<file path="src/rtl/ex313_result_collector.sv">
// Result collector for the multiply-add pipeline: tags real issues, captures g into a show-ahead FIFO.
// Optional running sum of accepted results is built when EX313_COLLECT_ACC_EN is defined.
module ex313_result_collector #(
  parameter int LATENCY = 4,
  parameter int DEPTH   = 4
) (
  input  logic                       clk,
  input  logic                       reset,
  input  logic                       in_valid,
  input  logic [15:0]                g,
  input  logic                       flush,
  output logic                       out_valid,
  input  logic                       out_ready,
  output logic [15:0]                out_data,
  output logic [$clog2(DEPTH):0]     count,
  output logic                       overflow,
  output logic [23:0]                acc
);
  localparam int AW = $clog2(DEPTH);
  localparam logic [AW:0] C_FULL = (AW+1)'(DEPTH);

  logic [LATENCY-1:0] r_vtag;
  logic [15:0]        r_mem [DEPTH];
  logic [AW-1:0]      r_wr_ptr, r_rd_ptr;
  logic [AW:0]        r_count;
  logic               r_overflow;

  logic w_push_req, w_pop, w_full, w_push;

  assign w_push_req = r_vtag[LATENCY-1];
  assign w_full     = (r_count == C_FULL);
  assign w_pop      = out_valid & out_ready;
  // A pop on a full FIFO frees the slot the incoming result lands in.
  assign w_push     = w_push_req & (~w_full | w_pop);

  assign out_valid  = (r_count != '0);
  assign out_data   = r_mem[r_rd_ptr];
  assign count      = r_count;
  assign overflow   = r_overflow;

  always_ff @(posedge clk or negedge reset) begin
    if (!reset) begin
      r_vtag <= '0;
    end else if (flush) begin
      r_vtag <= '0;
    end else begin
      r_vtag[0] <= in_valid;
      for (int i = 1; i < LATENCY; i++) r_vtag[i] <= r_vtag[i-1];
    end
  end

  // Storage is not reset; out_valid masks whatever it holds.
  always_ff @(posedge clk) begin
    if (w_push && !flush) r_mem[r_wr_ptr] <= g;
  end

  always_ff @(posedge clk or negedge reset) begin
    if (!reset) begin
      r_wr_ptr   <= '0;
      r_rd_ptr   <= '0;
      r_count    <= '0;
      r_overflow <= 1'b0;
    end else if (flush) begin
      r_wr_ptr   <= '0;
      r_rd_ptr   <= '0;
      r_count    <= '0;
      r_overflow <= 1'b0;
    end else begin
      if (w_push) r_wr_ptr <= r_wr_ptr + AW'(1);
      if (w_pop)  r_rd_ptr <= r_rd_ptr + AW'(1);
      case ({w_push, w_pop})
        2'b10:   r_count <= r_count + (AW+1)'(1);
        2'b01:   r_count <= r_count - (AW+1)'(1);
        default: r_count <= r_count;
      endcase
      if (w_push_req && !w_push) r_overflow <= 1'b1;
    end
  end

`ifdef EX313_COLLECT_ACC_EN
  logic [23:0] r_acc;
  always_ff @(posedge clk or negedge reset) begin
    if (!reset)      r_acc <= '0;
    else if (flush)  r_acc <= '0;
    else if (w_push) r_acc <= r_acc + {8'h00, g};
  end
  assign acc = r_acc;
`else
  assign acc = '0;
`endif

endmodule
</file>
<file path="config.mk">
export PLATFORM = asap7
export DESIGN_NAME = ex313_result_collector
export DESIGN_NICKNAME = d
export VERILOG_FILES = /design/src/rtl/ex313_result_collector.sv
export SDC_FILE = /design/constraint.sdc
export NUM_CORES = 1
export LEC_CHECK = 0
export BUFFER_PORTS_ARGS = -buffer_cell BUFx2_ASAP7_75t_R
export CORE_MARGIN = 1
export CORE_UTILIZATION = 40
export CORNER = BC
export CTS_BUF_LIST = BUFx8_ASAP7_75t_R
export DETAILED_ROUTE_END_ITERATION = 7
export GPL_TIMING_DRIVEN = 1
export PLACE_DENSITY = 0.58
export SLEW_MARGIN = 20
export SYNTH_ARGS = -nofsm -noshare
export SYNTH_HDL_FRONTEND = slang
export SYNTH_SLANG_ARGS = --single-unit
export TNS_END_PERCENT = 1
</file>
<file path="constraint.sdc">
# times in ps, capacitances in fF
create_clock -name clk -period 240 [get_ports clk]
set_clock_uncertainty 5 [all_clocks]
set_input_delay 0 -clock clk [delete_from_list [all_inputs] [get_ports clk]]
set_output_delay 0 -clock clk [all_outputs]
set_load 3 [all_outputs]
</file>
==> results.cfg, run 1 <==
[status]
status = completed

[pwr]
leakage_nw = 38.0
fin_total_pwr_mw = 1.12
peakVddDrop_uv = 4100
power.density_mw_per_mm2 = 17000

[timing]
fmax_mhz = 4660
grt_setup_unrepaired = no
finalSetupViolations = 0
fin_crit_sh_pct = 89.3
min_period_ps = 214
finalHoldViolCount = 0
slew_headroom_pct = 64.3
tightestPinTransition_ps = 114
drv_slew = 0
setup-tns-final_ps = 0

[global_routing]
gr-total-overflow = 0
grt_max_degree = 41
track_usage_pct = 7.42
grt_pass1_vias = 3824
grt_pass1_wl_um = 1790

[job]
maxCapViolCount = 0

[synthesis]
yosys_warnings = 1
ys_seq_area_share_pct = 42.1
yosys.cell_types.count = 29
syn_inst = 461
async_flop_share_pct = 15.8
avgSynthCellArea_um2 = 0.120
ys_ff_latch = 76
ys.flop_type = DFFHQNx1
syn_area_um2 = 55.2

[floorplan]
ios = 66
die_w_um = 13.7
rows = 43
die_h_um = 13.7
initial_utilization_pct = 40.6
coreArea_um2 = 136
dieArea_um2 = 189

[critical_path]
slowest_delay_ps = 58
worstSetupStartpointType = flop
required_ps = 268
path_cells = NOR2x1 > AO211x2 > NAND2x1 > OA21x2 > BUFx2
critPathSlowestCell = DFFASRHQNx1
crit_arrival_ps = 243
cp-end-kind = flop
worst-setup-path-type = reg -> reg
cp_max_fo = 32

[drt]
wl_per_cell_um = 1.73
wirelength_um = 1140
drc = 0
via_per_inst = 6.26
firstDrtPassIters = 3
drtIter0Drc = 99
vias = 4121
drtAntennaViolNets = 0

[place]
place_hpwl_um = 698
place_congestion = 0.507
placedCellCount = 579
place_area_um2 = 58.9
port_buffers = 41

[clock_network]
root_buffer = BUFx8
numCtsBuffers = 9
clk_path_buf_depth = 2
cts_tree = done
cts.sinks = 76
path_clk_slew_ps = 13
htree_levels = 3
post_cts_resized = 0
clock_latency_ps = 41

[final_layout]
nets = 588
diodes = 0
fin_util_pct = 48.3
final_area_um2 = 65.7
area_delta_synth_final_pct = 19.0
fin_cells = 658
drive_above_1_share_pct = 35.1

[hold_path]
min_path_type = in -> reg
-- layout by cell type, fill, tap and decap left out --
| cell | n |
|---|---|
| NAND2x2 | 1 |
| OA21x2 | 34 |
| AND2x2 | 4 |
| NOR2x1 | 22 |
| TIEHIx1 | 12 |
| OAI21x1 | 2 |
| AND4x1 | 2 |
| OR5x1 | 2 |
| AND3x1 | 36 |
| XOR2x2 | 1 |
| OA211x2 | 18 |
| AND2x4 | 1 |
| TIELOx1 | 24 |
| AOI211x1 | 1 |
| AO21x1 | 58 |
| INVx1 | 74 |
| AO211x2 | 1 |
| BUFx2 | 104 |
| OR4x1 | 1 |
| XNOR2x2 | 2 |
| INVx2 | 4 |
| INVx3 | 2 |
| NAND2x1 | 37 |
| OA31x2 | 1 |
| AO21x2 | 9 |
| OR3x1 | 21 |
| BUFx8 | 10 |
| DFFHQNx1 | 64 |
| AOI21x1 | 3 |
| BUFx3 | 8 |
| BUFx6f | 1 |
| DFFASRHQNx1 | 12 |
-- metal layers --
| layer | vias up | share of wire, % | wire length, um | global-route usage (%) |
|---|---|---|---|---|
| M7 | - | 0 | 0 | 0 |
| M6 | 0 | 0 | 0 | 0 |
| M5 | 0 | 4.1 | 47 | 3.06 |
| M4 | 56 | 5.7 | 65 | 2.04 |
| M3 | 208 | 48 | 550 | 14.8 |
| M2 | 2206 | 42 | 475 | 16.4 |
| M1 | 1651 | - | - | - |
-- final timing paths --
kind	startpoint	end	slack (ps)	depth (start not counted)
min	g[5]	r_mem[0][5]$_DFFE_PP_	3	5
max reg2reg	count[2]$_DFFE_PN0P_	r_mem[3][4]$_DFFE_PP_	26	5
min reg2reg	r_vtag[1]$_DFF_PN0_	r_vtag[2]$_DFF_PN0_	29	1
max	count[2]$_DFFE_PN0P_	r_mem[3][4]$_DFFE_PP_	26	5
max in group asynchronous	reset	r_wr_ptr[0]$_DFFE_PN0P_	205	6
min in group asynchronous	reset	count[0]$_DFFE_PN0P_	12	6
-- metrics by stage --
stage / setup slack, ps / hold slack (ps)
after floorplan: 34.2 / -21.9
after global placement: 43.2 / -1.32
after detailed placement: 41.3 / -1.12
after CTS: 29.2 / 1.96
after global routing: 21.5 / 1.62
final: 25.6 / 2.51
-- power breakdown --
group          total (mW)  internal (mW)  leakage (nW)  switching, mW
combinational       0.221          0.113          25.1          0.108
clock               0.380          0.197          1.75          0.182
sequential          0.517          0.498          11.1         0.0188
total                1.12          0.808          38.0          0.309
-- flip-flops by register name, indices dropped and copies added, names as in the netlist --
name and count:
r_vtag 4, count 3, r_rd_ptr 2, overflow 1, r_wr_ptr 2, r_mem 64
-- critical path: cells and delay by family, from the launching register on --
| family | cells | cell delay [ps] |
|---|---|---|
| DFF | 1 | 58 |
| and+or+nand+nor | 2 | 46 |
| AOI/OAI and AO/OA | 2 | 73 |
| buffers and inverters | 1 | 13 |
-- cells by family (layout without fill, tap and decap cells) --
family,Yosys count,in the layout,synth area share [%]
AO/OA/AOI/OAI,127,127,23.1
XOR/XNOR,3,3,0.872
buffers and inverters,126,203,13.2
flip-flops,76,76,42.1
other,2,36,0.159
AND/OR/NAND/NOR,127,127,20.5
-- cells in the mapped netlist (all sizes together) (2+ instances only) --
library cell	n	area (um2)
AND3	36	3.15
NAND2	38	3.38
DFFASRHQN	12	4.55
OA21	34	3.47
OR3	21	1.84
OA211	18	2.10
BUF	52	4.07
AO21	67	5.99
OAI21	2	0.233
XNOR2	2	0.321
DFFHQN	64	18.7
INV	74	3.24
NOR2	22	1.92
AND4	2	0.204
AOI21	3	0.350
OR5	2	0.233
AND2	5	0.496
-- final cells by class --
cell class	instances	area, um2
Fill cell	758	70.4
Inverter	74	3.24
Clock buffer	10	1.75
Tie cell	36	1.57
Timing Repair Buffer	113	8.43
Multi-Input combinational cell	257	24.6
Sequential cell	76	23.2
Tap cell	86	2.51
Clock inverter	6	0.379
-- timing repair --
| action | CTS | global route |
|---|---|---|
| setup buffers | 0 | 0 |
| endpoints found under the hold margin | 85 | 0 |
| hold buffers | 63 | 0 |
Note: power is estimated with default switching activity, not from simulation.
==> run 2, diff against run 1 <==
- ABC_AREA: default -> 1
- SLEW_MARGIN: 20 -> 5
==> run 2 against run 1 <==
Effect of this change: first-iteration DRC count shrank 55%; critical path depth is 3 higher; routed wire length shrank 17%; die area shrank 3.2%; design area shrank 1.7%; highest routed layer unchanged; critical endpoint is now r_mem[0][14]$_DFFE_PP_; hold slack lost 0.67 ps; maximum frequency grew 1.7%; sequential cell count did not move; setup slack gained 3.7 ps; synthesized cell count is 15% lower; combinational power up 110%.
==> results.cfg, run 2 <==
[status]
status = completed

[critical_path]
slowest_delay_ps = 51
path_cells = NOR2x2 > AOI21x1 > AND3x4 > NAND2x2 > BUFx6f > NOR2x1 > BUFx2 > AOI21x1
critPathSlowestCell = DFFASRHQNx1
cp-end-kind = flop
cp_max_fo = 28
crit_family = simple AND/OR/NAND/NOR gates
path_common_cell = AOI21x1
worstSetupStartpointType = flop
required_ps = 264
worst-setup-path-type = reg -> reg
crit_arrival_ps = 235
path_buf_inv = 2

[synthesis]
yosys.area.top_type = DFFHQNx1
synth_area_leaders = DFFHQNx1 (35%), AO21x1 (11%), NAND2x1 (9.2%)
async_flop_share_pct = 15.8
synth.top_cell.area_share_pct = 35.2
ys_ff_latch = 76
yosys.cell_types.count = 27
synthMostInstantiatedCell = AO21x1
syn_inst = 393
syn_area_um2 = 53.1
ys_top_cells_by_count = AO21x1 (65), DFFHQNx1 (64), NAND2x1 (56)
avgSynthCellArea_um2 = 0.135
ys_seq_area_share_pct = 43.7
yosys_warnings = 1
ys.flop_type = DFFHQNx1

[timing]
finalSetupViolations = 0
min_period_ps = 211
setup-tns-final_ps = 0
finalHoldViolCount = 0
drv_slew = 0
slew_headroom_pct = 68.7
fin_ws_ps = 29.3
grt_setup_unrepaired = no
tightestPinTransition_ps = 100
fmax_mhz = 4750
fin_crit_sh_pct = 87.8

[clock_network]
post_cts_resized = 0
path_clk_slew_ps = 12
clock_latency_ps = 40
root_buffer = BUFx8
cts.sinks = 76
htree_levels = 3
postCtsSetupBuffers = 0
cts_tree = done
clk_path_buf_depth = 2
numCtsBuffers = 9

[floorplan]
dieArea_um2 = 183
rows = 42
die_h_um = 13.5
coreArea_um2 = 130
die_w_um = 13.5
initial_utilization_pct = 40.9
ios = 66

[drt]
vias = 3580
via_per_inst = 5.88
wirelength_um = 942
drtIter0Drc = 45
firstDrtPassIters = 3
wl_per_cell_um = 1.55
drc = 0
drtAntennaViolNets = 0

[place]
pre_cts_slack_ps = 40.8
place_hpwl_um = 613
place_congestion = 0.506
placedCellCount = 516
port_buffers = 41

[global_routing]
grt_max_degree = 34
track_usage_pct = 6.93
grt_pass1_wl_um = 1620
grt_pass1_vias = 3673
gr-total-overflow = 0

[pwr]
peakVddDrop_uv = 5080
power.density_mw_per_mm2 = 21000
leakage_nw = 39.4

[final_layout]
area_delta_synth_final_pct = 21.6
nets = 541
drive_above_1_share_pct = 37.7
largest_register_ffs = 64
final_common_cell = BUFx2
largest-register = r_mem
fin_cells = 609
num-fill-cells = 701
final_cell_mix = BUFx2 (118), AO21x1 (65), DFFHQNx1 (64)
diodes = 0

[hold_path]
min_path_type = in -> reg

[job]
maxCapViolCount = 0
run 2: cell count changes after synthesis, sizes merged, moves of 2 or more:
cell and change:
INV -62, AND3 -33, NOR2 +21, NAND2 +22
OAI21 +3, AND4 -2, AOI21 +33, BUF -3
OR3 -21, AO21 -2, OR5 -2, XNOR2 -2
OA211 -18
run 2: routing by layer:
metal	up-vias	global-route usage (%)	wire length, um
M1	1484	-	-
M2	1910	15.6	396
M3	139	13.1	431
M4	47	2.23	71
M5	0	3.14	43
M6	0	0	0
M7	-	0	0
run 2: final cells by class:
type                    count  area, um2  share of cell area [%]
multi-input cells         254       24.9                    38.5
tie cells                  36       1.57                    2.44
well taps                  84       2.45                    3.79
flip-flops and latches     76       23.2                    35.9
clock inverters             7      0.437                   0.677
repair buffers            131       9.86                    15.3
clock buffers               9       1.57                    2.44
inverters                  12      0.598                   0.926
run 2: worst reg2reg max path, stage delays in order, from the launching register on:
cell and delay [ps]:
DFFASRHQNx1 51, NOR2x2 13, AOI21x1 16, AND3x4 25, NAND2x2 15, BUFx6f 26
NOR2x1 25, BUFx2 16, AOI21x1 8
run 2: path summary, 6_finish.rpt:
kind	start	slack [ps]	cells past startpoint	endpoint
min in group asynchronous	reset	2	5	count[0]$_DFFE_PN0P_
worst min-delay path	out_ready	2	5	r_rd_ptr[0]$_DFFE_PN0P_
worst max-delay path	count[2]$_DFFE_PN0P_	29	8	r_mem[0][14]$_DFFE_PP_
max in group asynchronous	reset	217	5	overflow$_DFFE_PN0P_
worst min register to register	r_vtag[1]$_DFF_PN0_	28	1	r_vtag[2]$_DFF_PN0_
worst max register to register	count[2]$_DFFE_PN0P_	29	8	r_mem[0][14]$_DFFE_PP_
run 2: metrics by stage:
step / hold WS [ps] / total power, mW / utilization [%] / area, um2
4_1_cts: 1.11 / 1.37 / 49.7 / 64.6
5_1_grt: 2.72 / 1.40 / 49.7 / 64.6
6_report: 1.84 / 1.36 / 49.7 / 64.6
3_5_place_dp: -0.555 / 0.996 / 43.9 / 56.9
3_3_place_gp: -0.581 / 0.994 / 43.9 / 56.9
2_1_floorplan: -21.9 / 0.904 / - / 54.6
run 2: report_power, final:
part	switching [mW]	total, mW	internal, mW
sequential	0.0282	0.541	0.513
combinational	0.243	0.456	0.213
clock	0.177	0.358	0.180
total	0.448	1.36	0.907
run 2: cell families (layout without fill, tap and decap cells):
| family | count (synthesis) | after routing | synth area share, % |
|---|---|---|---|
| other | 2 | 36 | 0.165 |
| AOI/OAI and AO/OA | 141 | 141 | 26.5 |
| and+or+nand+nor | 112 | 112 | 20.0 |
| buffers and inverters | 61 | 159 | 9.26 |
| DFF | 76 | 76 | 43.7 |
| xor gates and xnor gates | 1 | 1 | 0.302 |
run 2: timing repair:
item,in CTS,in global routing
hold buffers,77,0
endpoints found under the setup margin,0,0
endpoints found under the hold margin,88,0
==> run 3, diff against run 2 <==
- CORE_MARGIN: 1 -> default
- CORE_UTILIZATION: 40 -> 55
- MAX_ROUTING_LAYER: default -> M5
- PLACE_DENSITY: 0.58 -> 0.76
==> run 3 against run 2 <==
Effect of this change: the run now ends with negative hold slack unresolved; sequential power hardly changed; first-iteration DRC count is 40% higher; non-clock buffer count is 3 higher; critical endpoint is now out_data[8]; largest power group unchanged; highest routed layer unchanged.
==> results.cfg, run 3 (synthesis results as in run 2) <==
[status]
status = complete, but fails checks
violations = negative hold slack

[clock_network]
cts.sinks = 76
clock_latency_ps = 41
clk_path_buf_depth = 2
post_cts_resized = 0
cts_hold_buf = 77
htree_levels = 3
path_clk_slew_ps = 12
cts_tree = done
postCtsSetupBuffers = 0
numCtsBuffers = 9
root_buffer = BUFx8

[critical_path]
cp-end-kind = output port
worstSetupStartpointType = flop
worstReg2RegEnd = r_mem[2][13]$_DFFE_PP_
r2r_slack_ps = 33
required_ps = 235
r2r_cells = 8
r2r-start = count[1]$_DFFE_PN0P_
worst-setup-path-type = reg -> out
cp_max_fo = 33
crit_arrival_ps = 208

[timing]
slew_headroom_pct = 66.2
fin_crit_sh_pct = 88.8
drv_slew = 0
hold_ws_ps = -0.0269
fmax_mhz = 4690
min_period_ps = 213
fin_ws_ps = 26.8
finalSetupViolations = 0
setup-tns-final_ps = 0
tightestPinTransition_ps = 108
grt_setup_unrepaired = no
finalHoldViolCount = 1

[drt]
wirelength_um = 925
via_per_inst = 6.10
drtAntennaViolNets = 0
drc = 0
drtIter0Drc = 63
firstDrtPassIters = 3
vias = 3662
wl_per_cell_um = 1.54

[final_layout]
nets = 544
multi_input_area_um2 = 24.9
drive_above_1_share_pct = 38.6
largest_register_ffs = 64
num-fill-cells = 527
final_common_cell = BUFx2
area_delta_synth_final_pct = 22.3
final_cell_mix = BUFx2 (118), AO21x1 (65), DFFHQNx1 (64)
largest-register = r_mem
regArea_um2 = 23.2
diodes = 0

[floorplan]
die_w_um = 11.8
dieArea_um2 = 140
initial_utilization_pct = 55.9
die_h_um = 11.8
rows = 36
coreArea_um2 = 95.0
ios = 66

[place]
place_hpwl_um = 626
pre_cts_slack_ps = 42.6
port_buffers = 41
place_congestion = 0.543

[pwr]
power.density_mw_per_mm2 = 21300
swShare_pct = 32.9
p_comb_share_pct = 33.0
leakage_nw = 40.7
intPower_mw = 0.928
p_sw_mw = 0.454
peakVddDrop_uv = 5860
clkPwrFrac_pct = 27.9
power_frac_seq_pct = 39.2

[job]
maxCapViolCount = 0

[hold_path]
min_path_type = in -> async

[global_routing]
grt_pass1_vias = 3672
gr-total-overflow = 0
grt_max_degree = 34
grt_pass1_wl_um = 1590
track_usage_pct = 11.3
run 3: cell count changes in the layout (fill, tap and decap cells not counted), sizes merged:
cell | before | now
BUF | 140 | 144
INV | 19 | 18
run 3: worst max path at each step:
| stage | startpoint | to | slack (ps) | cells past startpoint |
|---|---|---|---|---|
| finish | r_rd_ptr[0]$_DFFE_PN0P_ | out_data[8] | 27 | 5 |
| CTS | r_rd_ptr[1]$_DFFE_PN0P_ | out_data[2] | 28 | 5 |
| global route | r_rd_ptr[1]$_DFFE_PN0P_ | out_data[10] | 22 | 5 |
| global placement | count[0]$_DFFE_PN0P_ | count[2]$_DFFE_PN0P_ | 44 | 9 |
| detailed placement | count[0]$_DFFE_PN0P_ | count[2]$_DFFE_PN0P_ | 43 | 9 |
| floorplan | count[0]$_DFFE_PN0P_ | r_mem[3][10]$_DFFE_PP_ | 47 | 7 |
run 3: layout make-up:
cell class              count  area share (%)
multi-input cells         254            38.3
flip-flops and latches     76            35.8
repair buffers            134            15.9
well taps                  72            3.23
clock buffers              10            2.69
tie cells                  36            2.43
inverters                  12           0.921
clock inverters             6           0.719
run 3: through the flow:
stage / std cells / utilization (%) / power, mW / hold WS (ps) / cell area, um2
2_1_floorplan: 427 / - / 0.904 / -21.9 / 54.6
3_3_place_gp: 507 / 60.1 / 0.990 / -0.424 / 57.1
3_5_place_dp: 507 / 60.1 / 0.992 / -0.667 / 57.1
4_1_cts: 600 / 68.3 / 1.39 / 0.156 / 64.9
5_1_grt: 600 / 68.3 / 1.42 / 1.53 / 64.9
6_report: 600 / 68.3 / 1.38 / -0.0269 / 64.9
run 3: power by group through the flow:
stage               clock network (mW)  logic, mW  registers (mW)
detailed placement                   0      0.436           0.556
global placement                     0      0.435           0.555
floorplan                            0      0.345           0.559
finish                           0.385      0.456           0.541
CTS                              0.389      0.458           0.542
global route                     0.405      0.477           0.543
run 3: worst max-delay path, stage by stage (launching register included):
cell and delay [ps]:
DFFASRHQNx1 44, BUFx3 28, AO21x1 27, AO21x1 18, NAND2x1 10, BUFx2 17
run 3: routing by layer:
layer	vias up	wire length, um	GRT usage [%]	part of all wire (%)
M1	1490	-	-	-
M2	1946	364	18.7	39
M3	177	439	17.4	47
M4	49	79	3.11	8.5
M5	0	42	3.31	4.5
M6	0	0	-	0
M7	-	0	-	0
